`config.mk`:
```
export PLATFORM = ihp-sg13g2
export DESIGN_NAME = serial_adder
export DESIGN_NICKNAME = d
export VERILOG_FILES = /design/src/rtl/serial_adder.sv
export SDC_FILE = /design/constraint.sdc
export NUM_CORES = 1
export LEC_CHECK = 0
export ABC_AREA = 1
export BUFFER_PORTS_ARGS = -buffer_cell sg13g2_buf_2
export CAP_MARGIN = 40
export CORE_MARGIN = 22
export CORE_UTILIZATION = 43
export DETAILED_ROUTE_END_ITERATION = 12
export GPL_TIMING_DRIVEN = 0
export PLACE_DENSITY = 0.65
export SLEW_MARGIN = 10
export SYNTH_ARGS = -nofsm -noshare
export SYNTH_HDL_FRONTEND = slang
export SYNTH_SLANG_ARGS = --single-unit
export TNS_END_PERCENT = 50
```
`constraint.sdc`:
```
create_clock -name clk -period 0.9 [get_ports clk]
set_input_delay 0.045 -clock clk [delete_from_list [all_inputs] [get_ports clk]]
set_output_delay 0.045 -clock clk [all_outputs]
set_load 0.02 [all_outputs]
```
`src/rtl/serial_adder.sv`:
```
// serial_adder: bit-serial WIDTH-bit adder, one full-adder cell and a registered carry.
// Define SERIAL_ADDER_SUB_EN to add the sub input (result a - b, cout=1 means no borrow).
module serial_adder #(
    parameter int WIDTH = 8
) (
    input  logic             clk,
    input  logic             rst,
    input  logic             in_valid,
    output logic             in_ready,
    input  logic [WIDTH-1:0] a,
    input  logic [WIDTH-1:0] b,
    input  logic             cin,
`ifdef SERIAL_ADDER_SUB_EN
    input  logic             sub,
`endif
    output logic             out_valid,
    input  logic             out_ready,
    output logic [WIDTH-1:0] sum,
    output logic             cout
);

    localparam int CW = $clog2(WIDTH);
    localparam logic [CW-1:0] LAST = CW'(WIDTH - 1);

    typedef enum logic [1:0] {
        IDLE,
        RUN,
        DONE
    } state_t;

    state_t           r_state;
    logic [WIDTH-1:0] r_a_sh;
    logic [WIDTH-1:0] r_b_sh;
    logic [WIDTH-1:0] r_sum;
    logic             r_carry;
    logic             r_cout;
    logic [CW-1:0]    r_cnt;

    logic             w_s;
    logic             w_c;
    logic [WIDTH-1:0] w_b_load;
    logic             w_c_load;

    assign w_s = r_a_sh[0] ^ r_b_sh[0] ^ r_carry;
    assign w_c = (r_a_sh[0] & r_b_sh[0]) |
                 (r_a_sh[0] & r_carry) |
                 (r_b_sh[0] & r_carry);

`ifdef SERIAL_ADDER_SUB_EN
    // Two's-complement subtract: invert b and force a carry-in of one.
    assign w_b_load = sub ? ~b : b;
    assign w_c_load = sub | cin;
`else
    assign w_b_load = b;
    assign w_c_load = cin;
`endif

    always_ff @(posedge clk or posedge rst) begin
        if (rst) begin
            r_state <= IDLE;
            r_a_sh  <= '0;
            r_b_sh  <= '0;
            r_sum   <= '0;
            r_carry <= 1'b0;
            r_cout  <= 1'b0;
            r_cnt   <= '0;
        end else begin
            case (r_state)
                IDLE: begin
                    if (in_valid) begin
                        r_a_sh  <= a;
                        r_b_sh  <= w_b_load;
                        r_carry <= w_c_load;
                        r_cnt   <= '0;
                        r_state <= RUN;
                    end
                end
                RUN: begin
                    r_carry <= w_c;
                    r_a_sh  <= r_a_sh >> 1;
                    r_b_sh  <= r_b_sh >> 1;
                    r_sum   <= {w_s, r_sum[WIDTH-1:1]};
                    if (r_cnt == LAST) begin
                        r_cout  <= w_c;
                        r_state <= DONE;
                    end else begin
                        r_cnt <= r_cnt + 1'b1;
                    end
                end
                DONE: begin
                    if (out_ready) begin
                        r_state <= IDLE;
                    end
                end
                default: begin
                    r_state <= IDLE;
                end
            endcase
        end
    end

    // rst gating keeps in_ready low for the whole time reset is held.
    assign in_ready  = (r_state == IDLE) && !rst;
    assign out_valid = (r_state == DONE);
    assign sum       = r_sum;
    assign cout      = r_cout;

endmodule
```
==> metrics list, run 1 <==
- Data on the critical path is required at its endpoint by a little over 1 ns.
- In this run, distinct cell masters in the synthesized netlist total 17.
* Count of buffers inserted at the top-level ports: 31
* Setup slack at placement: -0.4268 ns
- Setup violations remaining at the end of the flow were counted as 0.
- The synthesized design contains 31 register bits.
- Across the run, the number of max-cap violations was 0.
- Entering global routing, the biggest net connects 9 pins.
* Cell at the root of the clock tree: sg13g2_buf_4
* First-pass GRT wire length: between 8 and 9 mm
- Startpoint types: register
* Combinational group share of total power: 0.433
- Slew at the pin closest to its max-slew limit: 0.2325 ns
* Sequential cell fraction of total power: 0.463
* Final worst-path cycle share: 0.9934
- For this run, the total global-route usage over all layers was measured as 0.04874.
* Number of nets in the synthesized netlist: ~200
- Dominant cells by area after synthesis: sg13g2_dfrbpq_1 (54%), sg13g2_nand2_1 (18%), sg13g2_o21ai_1 (6.1%)
- Category of the worst setup path capture point: register
- Share of post-route cells with drive strength above 1: 0.2591
- The max-fanout violation count was 0.
- Peak ir drop on the vdd network: around 8 mV
- The number of antenna diodes in the final layout is 0.
* Critical path buffers and inverters: 3
* Multi-input logic area: roughly 1000 um^2
* Post-Synthesis Cells: 181
* Delay contributed by the slowest stage of the critical path: around 0.22 ns
- Across the placement rows, the number of tap cells is 0.
- Yosys top cell by area: sg13g2_dfrbpq_1
- Hold path start: a[6]
- Number of endpoints with negative hold slack in the final report: 0
* Minimum setup slack among reg-to-reg paths: just under 0.006 ns
- In this run the standard cell core region covers 6401 um^2.
- The HPWL after detailed placement is between 3 and 4 mm.
- Non-filler cells in the finished layout: between 200 and 250
* Clock Path Buffers: 2
- Clock transition at the register clock pins on the worst setup and hold paths after CTS: approximately 0.040 ns
- CTS sink count: 31
- After filler insertion, the fill cell instance count of the layout stands at approximately 360.
* GRT overflow: 0
- The final-report max-slew violation count is 0.
- The initial antenna violation count came to 0.
- Dividing the detail-routed via count by the number of cells gives a little over 5.
- The library cell used most frequently in the layout, excluding fill and tap cells, is sg13g2_nand2_1.
- Most Frequent Cell on Critical Path: sg13g2_buf_16
- After detailed routing, the average wire length per cell comes to 20.74 um.
* Vias in the first global route: 1334
- Walking the worst path, the cells encountered are nand2_2 -> buf_16 -> buf_16 -> buf_16 -> o21ai_1 -> nand2_1 -> nand2_1.
* 1st-iter DRT viols: between 60 and 70
- Among cell families on the critical path, the largest total delay comes from buffers and inverters.
- Of the synthesized area, sequential elements account for 0.5359.
- Die X-Extent: 125.2 um
- Starting density of the core: 0.4427
- The top cell types in the final layout, fill and taps aside, are sg13g2_nand2_1 (71), sg13g2_buf_2 (33), sg13g2_dfrbpq_1 (29), sg13g2_inv_1 (20), sg13g2_o21ai_1 (19).
- Summed over all failing endpoints, the final setup total negative slack is 0 ns.
- Remaining antenna violation count: 0
- Worst Skew: approximately 0.004 ns
- Avg Synthesized Cell Area: 15.66 um^2
- Of the total power, the share spent switching nets is 0.2758.
* Tightest Hold Check Type: input port to register
- Minimum period implied by the final worst setup slack: roughly 0.89 ns
* Type of the worst setup path: register to register
- For this run, the detailed router's first-pass iteration total came to 4.
- The clock tree synthesis step divided the H-tree into 3 levels.
- The slowest stage of the critical path is the sg13g2_dfrbpq_2 cell.
* Vertical die dimension: 125.2 um
- Setup repair after global routing missed its margin: true
- Nets: around 270
- Maximum fanout encountered on the critical timing path: 8
* Number of primary I/O pins: 32
- Internal power comes to ~0.0048 W.
- Clk pwr share: 0.104
- The most critical setup path has its startpoint at r_state[0].
- For this design the total switching power over the nets is 0.001816 W.
- The clock reaches the later pin of the worst-skew pair after ~0.22 ns.
* Placed Cells incl. Taps: between 200 and 250
- Derived from the worst setup path, the maximum achievable clock frequency is ~1.1 GHz.
* TritonCTS clock tree: done
- The flow ran to the end, and the final reports show no timing, DRC or antenna violations.
- The worst register-to-register path begins at r_state[0].
- The cell area that synthesis handed to floorplanning was ~2800 um^2.
* DRC violations left: 0
- Number of warning messages in the yosys log: 1
* Total routed wirelength: 5.122 mm
* Static leakage power: approximately 200 nW
- Setup slack closes at between 0.005 and 0.006 ns.
* Placer Congestion: around 0.52
- Signed area change from the synthesized netlist to the final layout: 30.22%
* Die Outline Area: between 15000 and 20000 um^2
* Rel. slew slack: 0.9073
- CTS Buf Count: 9
* Power after layout: ~0.0066 W
- Row generation in the floorplan step produced 21 rows.
- Total power per unit cell area: 1784 nW/um^2
* Synth top area share: 0.5359
* Data arrival time of the worst path: just over 1 ns
* Sequential cell area in the final layout: about 1500 um^2
- Via Count: approximately 1200
state kept, by name (all words and copies together) (netlist names):
| signal | count |
|---|---|
| r_a_sh | 8 |
| r_b_sh | 8 |
| sum | 8 |
| r_cnt | 3 |
| r_state | 2 |
| cout | 1 |
| r_carry | 1 |
repair_timing:
action / in CTS / in global routing
hold buffers: 3 / 0
pin swaps: 4 / 7
setup buffers: 9 / 3
resized for setup: 19 / 10
endpoints found under the hold margin: 3 / 0
endpoints found under the setup margin: 25 / 22
power by group through the flow:
stage	sequential (W)	clock, W	combinational, W
global placement	0.00307	0	0.00205
CTS	0.00305	0.000699	0.00266
detailed placement	0.00307	0	0.00215
global route	0.00311	0.000754	0.00313
floorplan	0.00312	0	0.00150
finish	0.00305	0.000687	0.00285
worst reg2reg max path: stages (launching register included):
cell,delay [ns]
sg13g2_dfrbpq_2,0.22
sg13g2_nand2_2,0.11
sg13g2_buf_16,0.11
sg13g2_buf_16,0.07
sg13g2_buf_16,0.07
sg13g2_o21ai_1,0.09
sg13g2_nand2_1,0.07
sg13g2_nand2_1,0.03
cell families (layout without fill, tap and decap cells):
logic type             after synthesis  count (layout)  synth area share
AOI/OAI and AO/OA                   23              23           0.07554
muxes                                7               7           0.04481
and+or+nand+nor                     92              92            0.2465
DFF                                 31              31            0.5359
buffers and inverters               28              94           0.09731
cells in the mapped netlist:
| cell type | instances |
|---|---|
| sg13g2_buf_2 | 1 |
| sg13g2_buf_8 | 6 |
| sg13g2_o21ai_1 | 19 |
| sg13g2_inv_1 | 19 |
| sg13g2_dfrbpq_1 | 31 |
| sg13g2_nor2_1 | 5 |
| sg13g2_a21oi_2 | 1 |
| sg13g2_nand2_2 | 1 |
| sg13g2_mux2_1 | 7 |
| sg13g2_nand2b_1 | 4 |
| sg13g2_nand2_1 | 72 |
| sg13g2_nand3_1 | 6 |
| sg13g2_nor2b_1 | 2 |
| sg13g2_a21oi_1 | 3 |
| sg13g2_nor3_1 | 1 |
| sg13g2_nor2_2 | 1 |
| sg13g2_inv_4 | 2 |
final cells by class:
cell class	count	share of cell area
Sequential cell	31	0.4125
Multi-Input combinational cell	122	0.2827
Timing Repair Buffer	57	0.1922
Buffer	6	0.04179
Clock buffer	9	0.03540
Inverter	21	0.03392
Clock inverter	1	0.001475
worst paths after layout:
kind	end	cells after the start
setup / recovery	r_a_sh[0]	7
hold / removal	r_a_sh[6]	5
setup reg to reg	r_a_sh[0]	7
hold reg to reg	cout	2
max in group asynchronous	cout	5
min in group asynchronous	sum[4]	3
routing by layer:
layer,vias to the layer above,GRT usage,routed length (um)
Metal5,-,0,21
Metal4,2,0,24
Metal3,8,0.08140,2338
Metal2,517,0.1179,2737
Metal1,720,-,-
through the flow:
step | hold slack [ns] | area (um^2) | utilization
CTS | 0.05321 | 3596 | 0.5618
finish | 0.05776 | 3690 | 0.5765
global placement | 0.2136 | 3115 | 0.4867
global route | 0.05181 | 3690 | 0.5765
detailed placement | 0.2153 | 3195 | 0.4992
floorplan | 0.1444 | 2834 | -
Note: power is estimated with default switching activity, not from simulation.
==> run 2: changes to the inputs <==
--- a/config.mk
+++ b/config.mk
@@ -5,14 +5,13 @@
 export SDC_FILE = /design/constraint.sdc
 export NUM_CORES = 1
 export LEC_CHECK = 0
-export ABC_AREA = 1
 export BUFFER_PORTS_ARGS = -buffer_cell sg13g2_buf_2
 export CAP_MARGIN = 40
 export CORE_MARGIN = 22
-export CORE_UTILIZATION = 43
+export CORE_UTILIZATION = 45
 export DETAILED_ROUTE_END_ITERATION = 12
 export GPL_TIMING_DRIVEN = 0
-export PLACE_DENSITY = 0.65
+export PLACE_DENSITY = 0.68
 export SLEW_MARGIN = 10
 export SYNTH_ARGS = -nofsm -noshare
 export SYNTH_HDL_FRONTEND = slang
==> run 2 against run 1 <==
Effect of this change: the run now ends with setup timing unresolved; total power increased by 8.5%; die area decreased by 4.6%; combinational power increased by 14%; sequential share of layout area increased by 0.31 points; critical path depth increased by 1; fmax decreased by 14%; design area decreased by 0.74%; non-clock buffer count increased by 1; first-iteration DRC count decreased by 25%; via count decreased by 15%; area after synthesis decreased by 2.7%; cell count decreased by 22%.
==> metrics list, run 2 <==
- Of the post-synthesis cell area, the dominant cell type holds 0.5507.
- The design draws 0.007143 W.
- The analysis attributes to cell leakage a power of between 150 and 200 nW.
* Yosys top cell by area: sg13g2_dfrbpq_1
- Top-count cell post-synth: sg13g2_dfrbpq_1
- The netlist uses 25 different library cells.
- Yosys attributes the largest share of cell area to sg13g2_dfrbpq_1 (55%), sg13g2_mux2_1 (18%), sg13g2_mux2_2 (6.5%).
- Wire segments on Metal4 add up to 45 um in the final route.
* Main synth FF type: sg13g2_dfrbpq_1
- The final reports fail on setup timing.
* Number of warning messages in the yosys log: 1
* Total power per unit cell area: between 1500 and 2000 nW/um^2
- Number of pins with negative max-slew slack in the final report: 0
- The commonest cells after synthesis are sg13g2_dfrbpq_1 (31), sg13g2_mux2_1 (27), sg13g2_mux2_2 (9).
- Starting density of the core: 0.4691
- Global routing finished with a remaining overflow of 0.
- Signed area change from the synthesized netlist to the final layout: 32.83%
- CTS Buf Count: 9
* Sequential fraction of the synthesis area: 0.5507
- Routed wl Metal3: between 2 and 2.5 mm
* Nets: 208
- Startpoint types: register
- Placed Cells incl. Taps: approximately 160
- The first detailed-routing pass took 4 iterations.
* Vias in the first global route: between 1000 and 1500
* Top delay family on crit path: buffers and inverters
* 1st-iter DRT viols: 49
- Counting every instance in the synthesized netlist gives 117.
- In this run the tightest slew margin relative to its limit is 0.9025.
- Static timing analysis puts the maximum clock frequency at between 0.9 and 1 GHz.
* Maximum number of pins on one net before global-route repair: 9
- Total negative slack for setup checks: -1.704 ns
- The most critical setup path has its startpoint at r_state[0].
* Yosys reg bits: 31
- Core box area: between 5000 and 6000 um^2
- Number of nets in the synthesized netlist: between 100 and 150
- In the routed design, unresolved DRC markers number 0.
- Detailed placement finished with a half-perimeter wire length of 3.520 mm.
* Minimum period implied by the final worst setup slack: 1.037 ns
* Worst slack on hold paths: between 0.03 and 0.04 ns
- The die is between 100 and 150 um tall.
* Cell type of the slowest stage on the worst timing path: sg13g2_dfrbpq_2
- In this design, the stage delay of the slowest critical-path cell is ~0.19 ns.
- Row generation in the floorplan step produced 20 rows.
- TritonCTS built the clock tree.
- Pin placement for this block handled 32 I/O pins.
* Status: finished with violations
- Clock transition at the register clock pins on the worst setup and hold paths after CTS: roughly 0.040 ns
* Initial antenna violation count: 0
- Tapcell Cnt: 0
- Final worst-path cycle share: 1.152
* Crit path setup slack, layout: -0.1366 ns
- Setup repair after global routing could not meet its margin everywhere.
- Worst r2r src: r_state[0]
- Type of the worst setup path: register to register
- Number of failing setup endpoints in the final timing report: 23
* Overall global routing resource usage: 0.04970
- For the worst setup path, the data required time is 1.00 ns.
- The detail route stage leaves a number of antenna-violating nets equal to 0.
- Share of post-route cells with drive strength above 1: 0.3698
* Syn Std Cell Area: approximately 2800 um^2
- The clock passes through at most 2 buffers.
- Average via count per standard cell: roughly 5.5
* Non-filler cells in the finished layout: approximately 190
* Number of endpoints with negative hold slack in the final report: 0
- The finished cells cover 3663 um^2.
- The max-fanout violation count is 0.
- Data on the critical path arrives at its endpoint at 1.14 ns.
- Via Count: 1065
* Cell area after placement: approximately 3100 um^2
- The first global-routing pass estimated 7.696 mm of wire.
* Total routed wire length on the Metal2 layer: approximately 2.8 mm
* Critical path buffers and inverters: 5
- The worst setup path is captured at a register.
- Hold path start: in_valid
- The clock net in this run drives a total of 31 sinks.
- Max-cap violations in this run came to 0.
* Count of buffers inserted at the top-level ports: 31
* Cell chain of the critical path: buf_8 -> buf_1 -> nand2b_2 -> buf_16 -> buf_16 -> buf_16 -> mux2_1 -> mux2_1
* Peak ir drop on the vdd network: 13.52 mV
- The worst hold path belongs to the class input port to register.
* Die Outline Area: 14950 um^2
* Source-to-sink clock delay at the later pin of the worst-skew pair: between 0.2 and 0.25 ns
- At the pin with the least slew margin, the transition time is around 0.24 ns.
- The H-tree was split into 3 levels.
- Wires add up to ~5 mm.
* Avg Synthesized Cell Area: about 24 um^2
- At the end of routability-driven placement, the weighted congestion stood at about 0.5.
- Leading cell types in the layout, fill and taps excluded: sg13g2_buf_2 (32), sg13g2_dfrbpq_1 (29), sg13g2_mux2_1 (27), sg13g2_buf_1 (23), sg13g2_buf_4 (10)
* WL per Instance: 26.28 um
- In this run the worst path has a maximum fanout of 6.
- Cell at the root of the clock tree: sg13g2_buf_4
* Worst Skew: 0.004809 ns
- The library cell used most frequently in the layout, excluding fill and tap cells, is sg13g2_buf_2.
- After detailed routing, no signal wire sits above Metal4.
- Most Frequent Cell on Critical Path: sg13g2_buf_16
* ANT cells: 0
* Die X-Extent: roughly 120 um
[run 2: cell types whose count changed after synthesis, sizes merged, moves of 2 or more]
cell,delta
nand2,-68
buf,-2
nor2,-3
nand3,-4
inv,-14
mux2,+29
nand2b,+2
o21ai,-13
[run 2: timing repair]
item	4_1_cts	5_1_grt
pin swaps	3	2
hold endpoints to repair	3	0
hold buffers	3	0
setup buffers	8	8
endpoints found under the setup margin	30	21
resized for setup	25	6
[run 2: layout make-up]
class | instances | area, um^2
Fill cell | 294 | 2215
Sequential cell | 31 | 1522
Multi-Input combinational cell | 74 | 1056
Timing Repair Buffer | 61 | 774.7
Clock buffer | 15 | 174.2
Buffer | 3 | 92.53
Inverter | 7 | 38.10
Clock inverter | 1 | 5.443
[run 2: power breakdown]
group	total, W	internal (W)	switching [W]
sequential	0.00312	0.00282	0.000294
combinational	0.00324	0.00216	0.00108
clock	0.000789	0.000443	0.000346
total	0.00714	0.00542	0.00172
[run 2: worst paths after layout]
kind	cells after the start	slack, ns	end
hold / removal	3	0.04	r_b_sh[7]
setup reg to reg	8	-0.14	r_b_sh[2]
hold reg to reg	2	0.30	r_b_sh[7]
setup / recovery	8	-0.14	r_b_sh[2]
max in group asynchronous	5	0.15	sum[4]
min in group asynchronous	3	0.19	sum[2]
[run 2: through the flow]
| stage | utilization | worst slack, ns |
|---|---|---|
| floorplan | - | 0.003957 |
| global placement | 0.5173 | -0.1474 |
| detailed placement | 0.5309 | -0.7596 |
| CTS | 0.6009 | -0.1138 |
| global route | 0.6231 | -0.1818 |
| finish | 0.6231 | -0.1366 |
[run 2: kinds of logic after synthesis]
logic type / synth area share
multiplexers: 0.2428
flip-flops: 0.5507
buffers and inverters: 0.07237
XOR/XNOR: 0.01053
AND/OR/NAND/NOR: 0.07763
AO/OA/AOI/OAI: 0.04605
[run 2: worst min-delay path, delay by kind of cell]
family	cells	cell delay [ns]
AO/OA/AOI/OAI	1	0.04
buffers and inverters	1	0.09
AND/OR/NAND/NOR	1	0.05
[run 2: routing by layer]
layer,global-route usage,vias to the layer above
Metal5,0,-
Metal2,0.1290,482
Metal4,0,0
Metal1,-,575
Metal3,0.07645,8
==> run 3: changes to the inputs <==
--- a/config.mk
+++ b/config.mk
@@ -7,11 +7,13 @@
 export LEC_CHECK = 0
 export BUFFER_PORTS_ARGS = -buffer_cell sg13g2_buf_2
 export CAP_MARGIN = 40
+export CELL_PAD_IN_SITES_DETAIL_PLACEMENT = 2
+export CELL_PAD_IN_SITES_GLOBAL_PLACEMENT = 2
 export CORE_MARGIN = 22
-export CORE_UTILIZATION = 45
+export CORE_UTILIZATION = 39
 export DETAILED_ROUTE_END_ITERATION = 12
 export GPL_TIMING_DRIVEN = 0
-export PLACE_DENSITY = 0.68
+export PLACE_DENSITY_LB_ADDON = 0.1
 export SLEW_MARGIN = 10
 export SYNTH_ARGS = -nofsm -noshare
 export SYNTH_HDL_FRONTEND = slang
==> run 3 against run 2 <==
Effect of this change: combinational power decreased by 9.3%; count of clock-buffer cells in the layout unchanged; clock power up 0.5%; largest power group is now sequential cells; clock skew grew 0.00093 ns; critical endpoint is now r_b_sh[0]; worst hold slack got worse by 0.027 ns; first-iteration DRC count down 73%; the run still ends with setup timing unresolved; sequential cell count is the same; core utilization decreased by 12 points; register-to-register slack gained 0.05 ns; setup slack gained 0.053 ns; critical path depth is 2 lower.
==> metrics list, run 3 (synthesis gave the netlist of run 2 again) <==
* Maximum number of pins on one net before global-route repair: 9
- The routed layout has between 1000 and 1500 vias.
- Total negative slack for setup checks: -0.8108 ns
* Critical path buffers and inverters: 3
* Data arrival time of the worst path: about 1.1 ns
- Detailed placement ended at an HPWL of between 3 and 4 mm.
- Row generation in the floorplan step produced 22 rows.
- Rel. slew slack: 0.9026
- Dividing the final minimum period by the clock period gives 1.093.
* Placer Congestion: approximately 0.50
- Derived from the worst setup path, the maximum achievable clock frequency is between 1 and 1.5 GHz.
* First-pass GRT wire length: between 8 and 9 mm
- The slowest stage of the critical path is the sg13g2_dfrbpq_2 cell.
* Total routed wirelength: approximately 5.6 mm
- Signed area change from the synthesized netlist to the final layout: 28.09%
- The worst path in the final design needs a cycle of between 0.9 and 1 ns, including I/O delays and setup.
- At the pin with the least slew margin, the transition time is approximately 0.24 ns.
- Clock tree synthesis found a total of 31 sinks.
- CTS Buf Count: 9
- At the end of the flow, the number of nets in the layout was 207.
* Count of maximum capacitance violations: 0
- The initial antenna violation count came to 0.
* Non-filler cells in the finished layout: 191
- Delay contributed by the slowest stage of the critical path: 0.21 ns
- Total power per unit cell area: 1938 nW/um^2
* Number of fillers in the final layout: ~430
- Crit path setup slack, layout: -0.08383 ns
* Overall global routing resource usage: 0.05103
- The H-tree generated during clock tree synthesis spans 3 levels.
- Share of post-route cells with drive strength above 1: 0.3717
- After global routing the overflow that remains totals 0.
* Tapcell Cnt: 0
- The die is about 130 um tall.
* Number of detailed-routing iterations run before antenna repair: 4
* Startpoint types: register
- The checks that failed: setup timing.
- Top delay family on crit path: multiplexers
- Max-fanout violation count: 0
- Registers take 1522 um^2.
- Worst Skew: ~0.0057 ns
- In this run the worst path has a maximum fanout of 6.
- For the worst-skew pair, the clock arrives at the later sink with an insertion delay of around 0.22 ns.
* Peak ir drop on the vdd network: 12.08 mV
* Minimum setup slack among reg-to-reg paths: -0.08 ns
- Cell at the root of the clock tree: sg13g2_buf_4
- Status: finished with violations
- Starting density of the core: 0.3948
* Cell chain of the critical path: nand2b_2 -> buf_16 -> buf_16 -> buf_16 -> mux2_1 -> mux2_1
- Leaving out fill and tap cells, the most frequent cell in the layout is sg13g2_buf_2.
* Most Frequent Cell on Critical Path: sg13g2_buf_16
- Type of the worst setup path: register to register
- TritonCTS clock tree: done
- After detailed routing, the number of remaining DRC violations is 0.
- Input and output buffers added on the ports amount to 31.
- Clock-pin slew was measured on the worst setup and hold paths at ~0.040 ns.
- WL per Instance: between 20 and 30 um
- The number of placed instances, taps included, is 159.
- Dividing the detail-routed via count by the number of cells gives between 5 and 6.
- For this design the static power due to leakage is 237.9 nW.
- At the worst endpoint, the required time is 1.00 ns.
- In this run the remaining antenna-violating nets after routing total 0.
- The die covers between 15000 and 20000 um^2.
- 0 antenna diodes ended up in the layout.
* Category of the worst setup path capture point: register
- Summing all multi-input logic gate instances after layout gives 1052 um^2.
* Leading cell types in the layout, fill and taps excluded: sg13g2_buf_2 (35), sg13g2_dfrbpq_1 (29), sg13g2_mux2_1 (27), sg13g2_buf_1 (22), sg13g2_buf_4 (12)
- Setup repair after global routing could not meet its margin everywhere.
* Power after layout: roughly 0.0068 W
- Number of endpoints with negative hold slack in the final report: 0
- Tightest Hold Check Type: input port to register
* Die X-Extent: 128.1 um
* Number of primary I/O pins: 32
- Worst slack on hold paths: ~0.0092 ns
- The final-report max-slew violation count was 0.
- Clock Path Buffers: 2
- Core box area: 6985 um^2
* Number of failing setup endpoints in the final timing report: 15
- The number of global-route vias before repair was 1261.
- 1st-iter DRT viols: 13
run 3: changes by cell type in the layout (fill, tap and decap cells not counted), sizes merged:
cell	previous run	this run
dlygate4sd3	3	2
run 3: worst paths after layout:
path | start | end | cells after the start
min in group asynchronous | rst | sum[5] | 3
hold reg to reg | r_b_sh[7] | r_b_sh[7] | 2
max in group asynchronous | rst | sum[3] | 5
hold / removal | a[7] | r_a_sh[7] | 3
setup / recovery | r_state[1] | r_b_sh[0] | 6
setup reg to reg | r_state[1] | r_b_sh[0] | 6
run 3: final cells by class:
type | instances | share of cell area
clock inverters | 1 | 0.001541
inverters | 7 | 0.01079
clock buffers | 15 | 0.04931
plain buffers | 2 | 0.01952
multi-input cells | 74 | 0.2979
flip-flops and latches | 31 | 0.4309
repair buffers | 61 | 0.1900
run 3: repair_timing:
action                                 CTS  global route
hold buffers                             2             0
gates resized for setup                 28             2
setup buffers                           14             5
pin swaps                                2             3
setup endpoints to repair               31            25
endpoints found under the hold margin    2             0
run 3: worst register-to-register path: stages (launching register included):
cell and delay (ns):
sg13g2_dfrbpq_2 0.21, sg13g2_nand2b_2 0.16, sg13g2_buf_16 0.10, sg13g2_buf_16 0.07
sg13g2_buf_16 0.07, sg13g2_mux2_1 0.13, sg13g2_mux2_1 0.12
run 3: power by group:
part	switching (W)	internal, W	total (W)
registers	0.000296	0.00282	0.00312
clock network	0.000349	0.000443	0.000793
logic	0.00106	0.00188	0.00294
run 3: layer usage:
| metal | global-route usage | share of wire | routed length (um) | vias to the layer above |
|---|---|---|---|---|
| Metal5 | 0 | 0 | 0 | - |
| Metal1 | - | - | - | 577 |
| Metal4 | 0 | 0.00072 | 4 | 0 |
| Metal3 | 0.07791 | 0.43 | 2401 | 2 |
| Metal2 | 0.1334 | 0.57 | 3166 | 487 |
run 3: per-stage QoR:
stage	worst slack [ns]	utilization	area, um^2
after floorplan	0.003957	-	2760
after global placement	-0.1791	0.4353	3041
after detailed placement	-0.8035	0.4468	3121
after CTS	-0.1400	0.5088	3554
after global routing	-0.1215	0.5057	3533
final	-0.08383	0.5057	3533
